### src/rtl/am2922_scan.sv
// Scan sequencer for one Am2922 8-input mux: walks the enabled channels in
// ascending order, samples Y for each and publishes an 8-bit snapshot.
module am2922_scan #(
    parameter int SETTLE = 0
) (
    input  logic       clk,
    input  logic       clr_,
    input  logic       start,
    input  logic       abort,
    input  logic       cont,
    input  logic [7:0] chmask,
    input  logic [7:0] polmask,
    output logic       mux_a,
    output logic       mux_b,
    output logic       mux_c,
    output logic       mux_pol,
    output logic       mux_me_,
    output logic       mux_re_,
    output logic       mux_oe_,
    output logic       mux_clr_,
    input  logic       mux_y,
    output logic       busy,
    output logic       done,
    output logic [7:0] snap
);

    typedef enum logic [2:0] {
        IDLE   = 3'd0,
        LOAD   = 3'd1,
        WAIT   = 3'd2,
        SAMPLE = 3'd3,
        DONE   = 3'd4
    } state_t;

    state_t     state_q, state_d;
    logic [2:0] ch_q, ch_d;
    logic [7:0] cm_q, cm_d;
    logic [7:0] pm_q, pm_d;
    logic [7:0] shadow_q, shadow_d;
    logic [7:0] snap_q, snap_d;
    logic [3:0] wcnt_q, wcnt_d;
    logic [2:0] sel_q, sel_d;
    logic       pol_q, pol_d;
    logic       me_q, me_d;
    logic       re_q, re_d;
    logic       oe_q, oe_d;
    logic       mclr_q, mclr_d;
    logic       busy_q, busy_d;
    logic       done_q, done_d;
    logic [7:0] above;

    function automatic logic [2:0] lowest(input logic [7:0] m);
        logic [2:0] r;
        r = 3'd0;
        for (int i = 7; i >= 0; i--) begin
            if (m[i]) r = 3'(i);
        end
        return r;
    endfunction

    // Enabled channels strictly above the current one.
    assign above = cm_q & (8'hFE << ch_q);

    always_comb begin
        state_d  = state_q;
        ch_d     = ch_q;
        cm_d     = cm_q;
        pm_d     = pm_q;
        shadow_d = shadow_q;
        snap_d   = snap_q;
        wcnt_d   = wcnt_q;
        sel_d    = sel_q;
        pol_d    = pol_q;
        me_d     = me_q;
        re_d     = re_q;
        oe_d     = oe_q;
        mclr_d   = 1'b1;

        case (state_q)
            IDLE: begin
                if (start && !abort) begin
                    cm_d     = chmask;
                    pm_d     = polmask;
                    shadow_d = 8'h00;
                    if (chmask == 8'h00) begin
                        state_d = DONE;
                    end else begin
                        state_d = LOAD;
                        ch_d    = lowest(chmask);
                    end
                end
            end
            LOAD: begin
                wcnt_d  = 4'd0;
                state_d = (SETTLE > 0) ? WAIT : SAMPLE;
            end
            WAIT: begin
                wcnt_d = wcnt_q + 4'd1;
                if (wcnt_q == 4'(SETTLE - 1)) state_d = SAMPLE;
            end
            SAMPLE: begin
                shadow_d[ch_q] = mux_y;
                if (above != 8'h00) begin
                    state_d = LOAD;
                    ch_d    = lowest(above);
                end else begin
                    state_d = DONE;
                end
            end
            DONE: begin
                if (cont) begin
                    shadow_d = 8'h00;
                    if (cm_q == 8'h00) begin
                        state_d = DONE;
                    end else begin
                        state_d = LOAD;
                        ch_d    = lowest(cm_q);
                    end
                end else begin
                    state_d = IDLE;
                end
            end
            default: state_d = IDLE;
        endcase

        if (abort && state_q != IDLE) state_d = IDLE;

        // Pins are decoded from the next state so every output is a flop.
        case (state_d)
            IDLE: begin
                sel_d = 3'd0;
                pol_d = 1'b0;
                me_d  = 1'b1;
                re_d  = 1'b1;
                oe_d  = 1'b1;
            end
            LOAD: begin
                sel_d = ch_d;
                pol_d = pm_d[ch_d];
                me_d  = 1'b0;
                re_d  = 1'b0;
                oe_d  = 1'b0;
            end
            default: re_d = 1'b1;
        endcase

        busy_d = (state_d != IDLE);
        done_d = (state_d == DONE);
        if (state_d == DONE) snap_d = shadow_d;
    end

    always_ff @(posedge clk or negedge clr_) begin
        if (!clr_) begin
            state_q  <= IDLE;
            ch_q     <= 3'd0;
            cm_q     <= 8'h00;
            pm_q     <= 8'h00;
            shadow_q <= 8'h00;
            snap_q   <= 8'h00;
            wcnt_q   <= 4'd0;
            sel_q    <= 3'd0;
            pol_q    <= 1'b0;
            me_q     <= 1'b1;
            re_q     <= 1'b1;
            oe_q     <= 1'b1;
            mclr_q   <= 1'b0;
            busy_q   <= 1'b0;
            done_q   <= 1'b0;
        end else begin
            state_q  <= state_d;
            ch_q     <= ch_d;
            cm_q     <= cm_d;
            pm_q     <= pm_d;
            shadow_q <= shadow_d;
            snap_q   <= snap_d;
            wcnt_q   <= wcnt_d;
            sel_q    <= sel_d;
            pol_q    <= pol_d;
            me_q     <= me_d;
            re_q     <= re_d;
            oe_q     <= oe_d;
            mclr_q   <= mclr_d;
            busy_q   <= busy_d;
            done_q   <= done_d;
        end
    end

    assign mux_a    = sel_q[0];
    assign mux_b    = sel_q[1];
    assign mux_c    = sel_q[2];
    assign mux_pol  = pol_q;
    assign mux_me_  = me_q;
    assign mux_re_  = re_q;
    assign mux_oe_  = oe_q;
    assign mux_clr_ = mclr_q;
    assign busy     = busy_q;
    assign done     = done_q;
    assign snap     = snap_q;

endmodule

### config.mk
export PLATFORM = asap7
export DESIGN_NAME = am2922_scan
export DESIGN_NICKNAME = d
export VERILOG_FILES = /design/src/rtl/am2922_scan.sv
export SDC_FILE = /design/constraint.sdc
export NUM_CORES = 1
export LEC_CHECK = 0
export BUFFER_PORTS_ARGS = -buffer_cell BUFx4_ASAP7_75t_R
export CORE_MARGIN = 1
export CORE_UTILIZATION = 55
export CORNER = BC
export DETAILED_ROUTE_END_ITERATION = 8
export PLACE_DENSITY = 0.79
export SYNTH_ARGS = -nofsm -noshare
export SYNTH_HDL_FRONTEND = slang
export SYNTH_SLANG_ARGS = --single-unit
### constraint.sdc
# times in ps, capacitances in fF
create_clock -name clk -period 360 [get_ports clk]
set_input_delay 0 -clock clk [delete_from_list [all_inputs] [get_ports clk]]
set_output_delay 0 -clock clk [all_outputs]
set_load 2 [all_outputs]
==> run summary, run 1 <==
* status: complete, but fails checks
* failing checks: hold timing
* die boundary width: 11.0 um
* final worst hold slack: -2.14 ps
* number of CTS-inserted buffers: 5
* setup total negative slack: 0 ps
* Worst-Skew Late Latency: 44 ps
* starting density of the core: 0.575
* fraction of registers with async set/reset: 1.00
* slew of the pin with the lowest slew margin: 198 ps
* Inserted Diodes: 0
* most common cell after layout, fill and taps aside: BUFx2_ASAP7_75t_R
* register area share after synthesis: 0.428
* worst setup timing slack at the placement stage: 54.4 ps
* post-synthesis instance area: 44.3 um2
* overall via count from detail_route: 3478
* Post-Synthesis Cells: 329
* vias per std cell: 6.60
* count of endpoints failing setup in the final report: 0
* total power divided by cell area: 21600 mW/mm2
* NumNets Final: 484
* post-synthesis area per instance: 0.135 um2
* max-slew violation total from the final report: 0
* total global-route track usage: 0.0967
* global-route wire length before repair: 1540 um
* number of levels in the clock H-tree: 2
* count of antenna-violating nets left after detailed routing: 0
* fmax: 3150 MHz
* Maximum Capacitance Violations: 0
* yosys warns: 1
* synthesis-to-finish area growth: 25.7%
* count of different cell masters after synthesis: 32
* WL per Instance: 1.74 um
* maximum number of pins on one net before global-route repair: 51
* maximum clock skew at final layout: 4.81 ps
* final core utilization: 0.723
* unrepaired setup endpoints after global routing: no
* Leak Pwr: 28.8 nW
* total length of routed wires: 918 um
* crit path kind: flip-flop to flip-flop
* data arrival time of the critical path: 348 ps
* final period utilization: 0.883
* Sink Count: 50
* shortest period the worst path allows: 318 ps
* final weighted congestion in routability-driven placement: 0.566
* worst path required time: 390 ps
* hold crit path type: input port to async pin
* maximum fanout along the worst path: 9
* share of layout cells above drive strength 1: 0.374
* Rel. slew slack: 0.380
* Remaining Overflow, GRT: 0
* count of input and output buffers: 39
* Post-CTS Resized: 0
* kind of capture point of the worst setup path: flip-flop
* most instantiated flip-flop cell in the synthesis netlist: DFFASRHQNx1_ASAP7_75t_R
* Die Area: 120 um2
* Core ar.: 77.0 um2
* top-level I/O count: 40
* DIE HEIGHT: 11.0 um
* worst voltage drop across the vdd grid: 5230 uV
* most frequent cells in the layout: BUFx2_ASAP7_75t_R (52), TIEHIx1_ASAP7_75t_R (51), DFFASRHQNx1_ASAP7_75t_R (50)
* number of filler instances in the final layout: 447
* # rows: 32
* endpoints failing hold: 2
* Detailed Routing Iterations Pass 1: 3
* DRC errors left: 0
* via count of the first global-routing pass: 3266
* placed wire-length estimate: 646 um
* synthesis-stage register bit count: 50
* number of DRC markers in iteration 0: 93
* register clock-pin slew on the reported worst setup and hold paths: 36 ps
* Setup WS post-layout: 42.1 ps
* TritonCTS clock tree: done
* launching element type of the critical path: flip-flop
* deepest clock path buffer count: 2
* clock tree root buffer cell: BUFx2_ASAP7_75t_R
## metal layers
layer / up-vias / routed length [um] / GRT usage
M1: 1346 / - / -
M2: 1922 / 325 / 0.207
M3: 182 / 497 / 0.215
M4: 28 / 70 / 0.0241
M5: 0 / 24 / 0.0209
M6: 0 / 0 / 0
M7: - / 0 / 0
## where the power goes
group	total [mW]	internal (mW)	switching, mW
clock network	0.110	0.0364	0.0735
logic	0.703	0.345	0.359
registers	0.390	0.309	0.0809
## synthesized netlist by cell type (4+ instances only)
library cell	n	area, um2
BUFx3_ASAP7_75t_R	4	0.350
OA21x2_ASAP7_75t_R	29	2.96
AND4x1_ASAP7_75t_R	5	0.510
OA211x2_ASAP7_75t_R	9	1.05
AND2x2_ASAP7_75t_R	13	1.14
OAI21x1_ASAP7_75t_R	18	2.10
AO32x1_ASAP7_75t_R	6	0.700
NOR2x1_ASAP7_75t_R	6	0.525
BUFx2_ASAP7_75t_R	11	0.802
DFFASRHQNx1_ASAP7_75t_R	50	19.0
AO21x1_ASAP7_75t_R	35	3.06
OR2x2_ASAP7_75t_R	11	0.962
AND3x1_ASAP7_75t_R	19	1.66
NAND2x1_ASAP7_75t_R	24	2.10
OR3x1_ASAP7_75t_R	12	1.05
INVx1_ASAP7_75t_R	42	1.84
INVx2_ASAP7_75t_R	4	0.233
AOI21x1_ASAP7_75t_R	9	1.05
## worst paths after layout
path                              from     endpoint  slack [ps]  depth (start not counted)
hold reg to reg            shadow_q[7]  shadow_q[7]          37                          1
setup reg to reg               ch_q[2]      mux_pol          42                          9
max in group asynchronous         clr_      mux_re_         277                          3
min in group clk             chmask[6]      cm_q[6]           5                          5
hold / removal                    clr_      cm_q[1]          -2                          3
setup / recovery               ch_q[2]      mux_pol          42                          9
## sequential cells by signal, summed over array words and instances (netlist names), 2 cells and up
signal	count
state_q	2
pm_q	8
wcnt_q	4
sel_q	3
cm_q	8
shadow_q	8
ch_q	3
snap	8
## logic make-up after synthesis
kind of cell,share of synthesized area
flops,0.428
compound gates,0.301
other cells,0.000988
simple gates,0.187
buf+inv,0.0794
xor+xnor,0.00362
## worst max-delay path, stage by stage, from the launching register on
cell                     delay [ps]
DFFASRHQNx1_ASAP7_75t_R          68
BUFx3_ASAP7_75t_R                29
OR3x1_ASAP7_75t_R                32
AO22x1_ASAP7_75t_R               25
OA211x2_ASAP7_75t_R              22
OR5x1_ASAP7_75t_R                47
INVx2_ASAP7_75t_R                17
AO211x2_ASAP7_75t_R              24
OA211x2_ASAP7_75t_R              18
AO32x1_ASAP7_75t_R               17
## stage by stage
stage | total power [mW] | instance area, um2 | std cells
CTS | 1.20 | 55.6 | 527
floorplan | 0.958 | 46.5 | 379
finish | 1.20 | 55.6 | 527
global placement | 1.05 | 51.5 | 472
global route | 1.24 | 55.6 | 527
detailed placement | 1.06 | 51.5 | 472
## final cells by class
cell class / instances / area [um2] / area share
well taps: 64 / 1.87 / 0.0335
flip-flops and latches: 50 / 19.0 / 0.341
multi-input cells: 215 / 21.8 / 0.391
inverters: 46 / 2.07 / 0.0372
tie cells: 51 / 2.23 / 0.0401
clock buffers: 6 / 0.539 / 0.00970
repair buffers: 93 / 8.02 / 0.144
clock inverters: 2 / 0.190 / 0.00341
## what timing repair did
action,4_1_cts,5_1_grt
setup buffers,0,0
hold endpoints to repair,82,0
hold buffers,47,0
No activity file was read; power rests on OpenSTA's default activity.
==> run 2, diff against run 1 <==
- CORE_UTILIZATION: 55 -> 30
- PLACE_DENSITY: 0.79 -> 0.6
- clock period: 360 -> 335 ps (I/O delays scaled with it)
==> run summary, run 2 (synthesized netlist as in run 1, its figures left out) <==
* status: finished, final reports clean, was complete, but fails checks
* NumNets Final: 485, was 484
* # rows: 44, was 32
* final worst hold slack: 1.73 ps, was -2.14 ps
* setup total negative slack: 0 ps, unchanged
* Rel. slew slack: 0.428, was 0.380
* data arrival time of the critical path: 337 ps, was 348 ps
* unrepaired setup endpoints after global routing: no, unchanged
* maximum clock skew at final layout: 3.18 ps, was 4.81 ps
* final period utilization: 0.906, was 0.883
* buffers plus inverters on the worst setup path: 2, unchanged
* share of layout cells above drive strength 1: 0.375, was 0.374
* worst path required time: 368 ps, was 390 ps
* maximum fanout along the worst path: 7, was 9
* placed wire-length estimate: 706 um, was 646 um
* first element of the critical path: ch_q[2], unchanged
* maximum number of pins on one net before global-route repair: 51, unchanged
* Worst-Skew Late Latency: 45 ps, was 44 ps
* launching element type of the critical path: flip-flop, unchanged
* kind of capture point of the worst setup path: flip-flop, unchanged
* slowest cell on the critical path: DFFASRHQNx1_ASAP7_75t_R, unchanged
* reg2reg start: ch_q[2], unchanged
* crit-path most repeated cell: OA211x2_ASAP7_75t_R, unchanged
* final weighted congestion in routability-driven placement: 0.624, was 0.566
* endpoints failing hold: 0, was 2
* vias per std cell: 6.34, was 6.60
* slew of the pin with the lowest slew margin: 183 ps, was 198 ps
* count of endpoints failing setup in the final report: 0, unchanged
* synthesis-to-finish area growth: 28.4%, was 25.7%
* Post-CTS Resized: 0, unchanged
* via count of the first global-routing pass: 3227, was 3266
* Sink Count: 50, unchanged
* longest individual stage delay on the worst path: 61 ps, was 68 ps
* deepest clock path buffer count: 2, unchanged
* total length of routed wires: 942 um, was 918 um
* shortest period the worst path allows: 304 ps, was 318 ps
* hold crit path type: input port to flip-flop, was input port to async pin
* Leak Pwr: 29.2 nW, was 28.8 nW
* Maximum Capacitance Violations: 0, unchanged
* Detailed Routing Iterations Pass 1: 4, was 3
* Core ar.: 144 um2, was 77.0 um2
* register clock-pin slew on the reported worst setup and hold paths: 22 ps, was 36 ps
* DIE HEIGHT: 14.1 um, was 11.0 um
* overall via count from detail_route: 3501, was 3478
* total global-route track usage: 0.0604, was 0.0967
* Die Area: 200 um2, was 120 um2
* max-slew violation total from the final report: 0, unchanged
* most frequent cells in the layout: TIEHIx1_ASAP7_75t_R (51), DFFASRHQNx1_ASAP7_75t_R (50), BUFx2_ASAP7_75t_R (46), was BUFx2_ASAP7_75t_R (52), TIEHIx1_ASAP7_75t_R (51), DFFASRHQNx1_ASAP7_75t_R (50)
* TritonCTS clock tree: done, unchanged
* clock tree root buffer cell: BUFx4_ASAP7_75t_R, was BUFx2_ASAP7_75t_R
* number of DRC markers in iteration 0: 99, was 93
* Inserted Diodes: 0, unchanged
* global-route wire length before repair: 1540 um, about the same
* hold path startpoint: abort
* count of input and output buffers: 39, unchanged
* Remaining Overflow, GRT: 0, unchanged
* series of cell instances along the critical path: BUFx3, OR3x1, AO22x1, OA211x2, OR5x1, INVx2, AO211x2, OA211x2, AO32x1, unchanged
* top-level I/O count: 40, unchanged
* total power divided by cell area: 23000 mW/mm2, was 21600 mW/mm2
* number of filler instances in the final layout: 724, was 447
* number of levels in the clock H-tree: 2, unchanged
* most common cell after layout, fill and taps aside: TIEHIx1_ASAP7_75t_R, was BUFx2_ASAP7_75t_R
* worst voltage drop across the vdd grid: 4210 uV, was 5230 uV
* die boundary width: 14.1 um, was 11.0 um
* WL per Instance: 1.71 um, was 1.74 um
* count of antenna-violating nets left after detailed routing: 0, unchanged
* number of CTS-inserted buffers: 5, unchanged
* DRC errors left: 0, unchanged
* fmax: 3290 MHz, was 3150 MHz
* crit path kind: flip-flop to flip-flop, unchanged
* starting density of the core: 0.308, was 0.575
* family with the most delay on the worst path: compound AO/OA/AOI/OAI gates, unchanged
run 2: final cells by class:
type                    count  area, um2  area share
repair buffers             94       8.18       0.144
flip-flops and latches     50       19.0       0.333
well taps                  88       2.57      0.0451
tie cells                  51       2.23      0.0392
clock inverters             2      0.394     0.00692
clock buffers               6      0.685      0.0121
multi-input cells         215       21.8       0.383
inverters                  46       2.07      0.0364
run 2: per-layer routing:
metal | wire [um] | track usage | part of all wire
M2 | 364 | 0.138 | 0.39
M3 | 475 | 0.120 | 0.50
M5 | 30 | 0.0177 | 0.032
M7 | 0 | 0 | 0
M4 | 71 | 0.0191 | 0.075
M6 | 0 | 0 | 0
run 2: timing repair:
action | 4_1_cts | 5_1_grt
setup buffers | 0 | 0
endpoints found under the hold margin | 81 | 0
setup endpoints to repair | 0 | 0
hold buffers | 46 | 0
run 2: worst paths after layout:
check                                    to  slack [ps]  cells after the start
max in group asynchronous           mux_re_         256                      3
worst min register to register  shadow_q[0]          37                      1
worst max register to register      mux_pol          31                      9
min in group asynchronous           snap[2]           9                      3
worst min-delay path             state_q[0]           2                      4
worst max-delay path                mux_pol          31                      9
run 2: worst min-delay path: stages:
cell                 delay [ps]
BUFx2_ASAP7_75t_R            10
BUFx4_ASAP7_75t_R            17
BUFx2_ASAP7_75t_R            16
OAI21x1_ASAP7_75t_R          15
run 2: per-stage QoR:
step | instance area [um2] | worst slack, ps | power [mW] | std cells | utilization
floorplan | 46.5 | 62.7 | 1.03 | 379 | -
global placement | 52.4 | 41.0 | 1.14 | 498 | 0.365
detailed placement | 52.4 | 36.2 | 1.15 | 498 | 0.365
CTS | 56.8 | 32.1 | 1.31 | 552 | 0.396
global route | 56.8 | 24.9 | 1.36 | 552 | 0.396
finish | 56.8 | 31.4 | 1.31 | 552 | 0.396
run 2: power breakdown:
group | switching [mW] | total, mW | internal (mW) | leakage (nW)
clock network | 0.0793 | 0.133 | 0.0541 | 0.676
logic | 0.399 | 0.773 | 0.374 | 22.8
registers | 0.0707 | 0.402 | 0.331 | 5.72
total | 0.549 | 1.31 | 0.759 | 29.2
==> run 3, diff against run 2 <==
- CORE_UTILIZATION: 30 -> 47
- PLACE_DENSITY: 0.6 -> 0.79
==> run summary, run 3 (synthesized netlist as in run 1, its figures left out) <==
* Sink Count: 50, unchanged
* total power divided by cell area: 23100 mW/mm2, was 23000 mW/mm2
* Setup WS post-layout: 36.7 ps, was 31.4 ps
* final worst hold slack: 3.96 ps, was 1.73 ps
* setup total negative slack: 0 ps, unchanged
* final weighted congestion in routability-driven placement: 0.562, was 0.624
* worst-case reg-to-reg path depth: 9, unchanged
* NumNets Final: 487, was 485
* Detailed Routing Iterations Pass 1: 4, unchanged
* number of CTS-inserted buffers: 5, unchanged
* crit-path most repeated cell: OA211x2_ASAP7_75t_R, unchanged
* crit path kind: flip-flop to flip-flop, unchanged
* worst voltage drop across the vdd grid: 5270 uV, was 4210 uV
* worst path required time: 368 ps, about the same
* vias per std cell: 6.60, was 6.34
* longest individual stage delay on the worst path: 67 ps, was 61 ps
* max-slew violation total from the final report: 0, unchanged
* Rel. slew slack: 0.467, was 0.428
* register clock-pin slew on the reported worst setup and hold paths: 36 ps, was 22 ps
* Core ar.: 91.3 um2, was 144 um2
* area of combinational cells with multiple inputs: 21.8 um2, unchanged
* share of power burned in combinational logic: 0.600, was 0.591
* slowest cell on the critical path: DFFASRHQNx1_ASAP7_75t_R, unchanged
* series of cell instances along the critical path: AO21x2, OA211x2, AO211x2, OA211x2, OR5x1, INVx2, AO211x2, OA211x2, AO32x1, was BUFx3, OR3x1, AO22x1, OA211x2, OR5x1, INVx2, AO211x2, OA211x2, AO32x1
* shortest period the worst path allows: 298 ps, was 304 ps
* count of antenna-violating nets left after detailed routing: 0, unchanged
* count of endpoints failing setup in the final report: 0, unchanged
* count of input and output buffers: 39, unchanged
* clock tree root buffer cell: BUFx2_ASAP7_75t_R, was BUFx4_ASAP7_75t_R
* DIE HEIGHT: 11.7 um, was 14.1 um
* synthesis-to-finish area growth: 27.1%, was 28.4%
* Post-CTS Resized: 0, unchanged
* die boundary width: 11.7 um, was 14.1 um
* top-level I/O count: 40, unchanged
* # rows: 35, was 44
* launching element type of the critical path: flip-flop, unchanged
* setup slack on the worst flop-to-flop path: 37 ps, was 31 ps
* final standard cell count with taps included and fillers excluded: 536, was 552
* number of filler instances in the final layout: 510, was 724
* number of DRC markers in iteration 0: 76, was 99
* data arrival time of the critical path: 331 ps, was 337 ps
* maximum clock skew at final layout: 4.50 ps, was 3.18 ps
* Leak Pwr: 29.0 nW, was 29.2 nW
* TritonCTS clock tree: done, unchanged
* number of levels in the clock H-tree: 2, unchanged
* DRC errors left: 0, unchanged
* capturing point of the worst reg2reg path: mux_pol, unchanged
* maximum fanout along the worst path: 8, was 7
* overall via count from detail_route: 3540, was 3501
* sw frac: 0.424, was 0.420
* total length of routed wires: 893 um, was 942 um
* fmax: 3350 MHz, was 3290 MHz
* total global-route track usage: 0.0828, was 0.0604
* global-route wire length before repair: 1510 um, was 1540 um
* endpoints failing hold: 0, unchanged
* unrepaired setup endpoints after global routing: no, unchanged
* via count of the first global-routing pass: 3288, was 3227
* Internal Dissipation: 0.749 mW, was 0.759 mW
* deepest clock path buffer count: 2, unchanged
* hold crit path type: input port to flip-flop, unchanged
* most frequent cells in the layout: BUFx2_ASAP7_75t_R (52), TIEHIx1_ASAP7_75t_R (51), DFFASRHQNx1_ASAP7_75t_R (50), was TIEHIx1_ASAP7_75t_R (51), DFFASRHQNx1_ASAP7_75t_R (50), BUFx2_ASAP7_75t_R (46)
* worst setup timing slack at the placement stage: 42.8 ps, was 36.2 ps
* Maximum Capacitance Violations: 0, unchanged
* Sequential Area: 19.0 um2, unchanged
* number of cells in the design after placement: 481, was 498
* placed wire-length estimate: 664 um, was 706 um
* starting density of the core: 0.485, was 0.308
* reg2reg start: ch_q[0], was ch_q[2]
* Inserted Diodes: 0, unchanged
* slew of the pin with the lowest slew margin: 170 ps, was 183 ps
* share of power burned in registers: 0.310, was 0.307
* Remaining Overflow, GRT: 0, unchanged
* most common cell after layout, fill and taps aside: BUFx2_ASAP7_75t_R, was TIEHIx1_ASAP7_75t_R
* hold path startpoint: chmask[1], was abort
* Die Area: 137 um2, was 200 um2
* Clock power frac: 0.091, was 0.102
* end point of the most critical hold path: cm_q[1], was state_q[0]
* Net Sw Power: 0.550 mW, was 0.549 mW
* share of layout cells above drive strength 1: 0.378, was 0.375
* worst hold path stage count: 5, was 4
* kind of capture point of the worst setup path: flip-flop, unchanged
* Worst-Skew Late Latency: 43 ps, was 45 ps
* final core utilization: 0.616, was 0.396
* maximum number of pins on one net before global-route repair: 51, unchanged
* status: finished, final reports clean, unchanged
* final period utilization: 0.891, was 0.906
* WL per Instance: 1.67 um, was 1.71 um
==> run 3: power groups by stage <==
stage	combinational, mW	sequential (mW)	clock [mW]
floorplan	0.645	0.385	0
global placement	0.730	0.407	0
detailed placement	0.739	0.408	0
CTS	0.775	0.402	0.119
global route	0.811	0.408	0.125
finish	0.779	0.402	0.118
==> run 3: worst max-delay path: cells and delay by family (launching register included) <==
family	cells	cell delay, ps
AOI/OAI and AO/OA	7	157
buffers and inverters	1	16
DFF	1	67
and+or+nand+nor	1	46
==> run 3: how the worst max path moves through the flow <==
stage                           from      end  slack (ps)  cells after the start
after CTS                    ch_q[0]  mux_pol          39                      9
final                        ch_q[0]  mux_pol          37                      9
after detailed placement     ch_q[0]  mux_pol          43                      9
after global placement       ch_q[0]  mux_pol          46                      9
after floorplan           state_q[1]  mux_pol          63                     11
after global routing         ch_q[0]  mux_pol          29                      9
==> run 3: through the flow <==
| step | total power, mW | instance area (um2) |
|---|---|---|
| 6_report | 1.30 | 56.3 |
| 5_1_grt | 1.34 | 56.3 |
| 4_1_cts | 1.30 | 56.3 |
| 3_5_place_dp | 1.15 | 51.9 |
| 3_3_place_gp | 1.14 | 51.9 |
| 2_1_floorplan | 1.03 | 46.5 |
==> run 3: what timing repair did <==
action                                  in CTS  in global routing
hold buffers                                47                  0
endpoints found under the setup margin       0                  0
setup buffers                                0                  0
hold endpoints to repair                    82                  0
==> run 3: cell type report <==
cell class,count,area share
flip-flops and latches,50,0.337
inverters,46,0.0368
clock buffers,6,0.00959
clock inverters,2,0.00699
repair buffers,96,0.147
tie cells,51,0.0396
well taps,70,0.0363
multi-input cells,215,0.387
==> run 3: per-layer routing <==
metal,wire [um],GRT usage
M2,318,0.189
M3,462,0.177
M4,93,0.0223
M5,19,0.0137
M6,0,0
M7,0,0
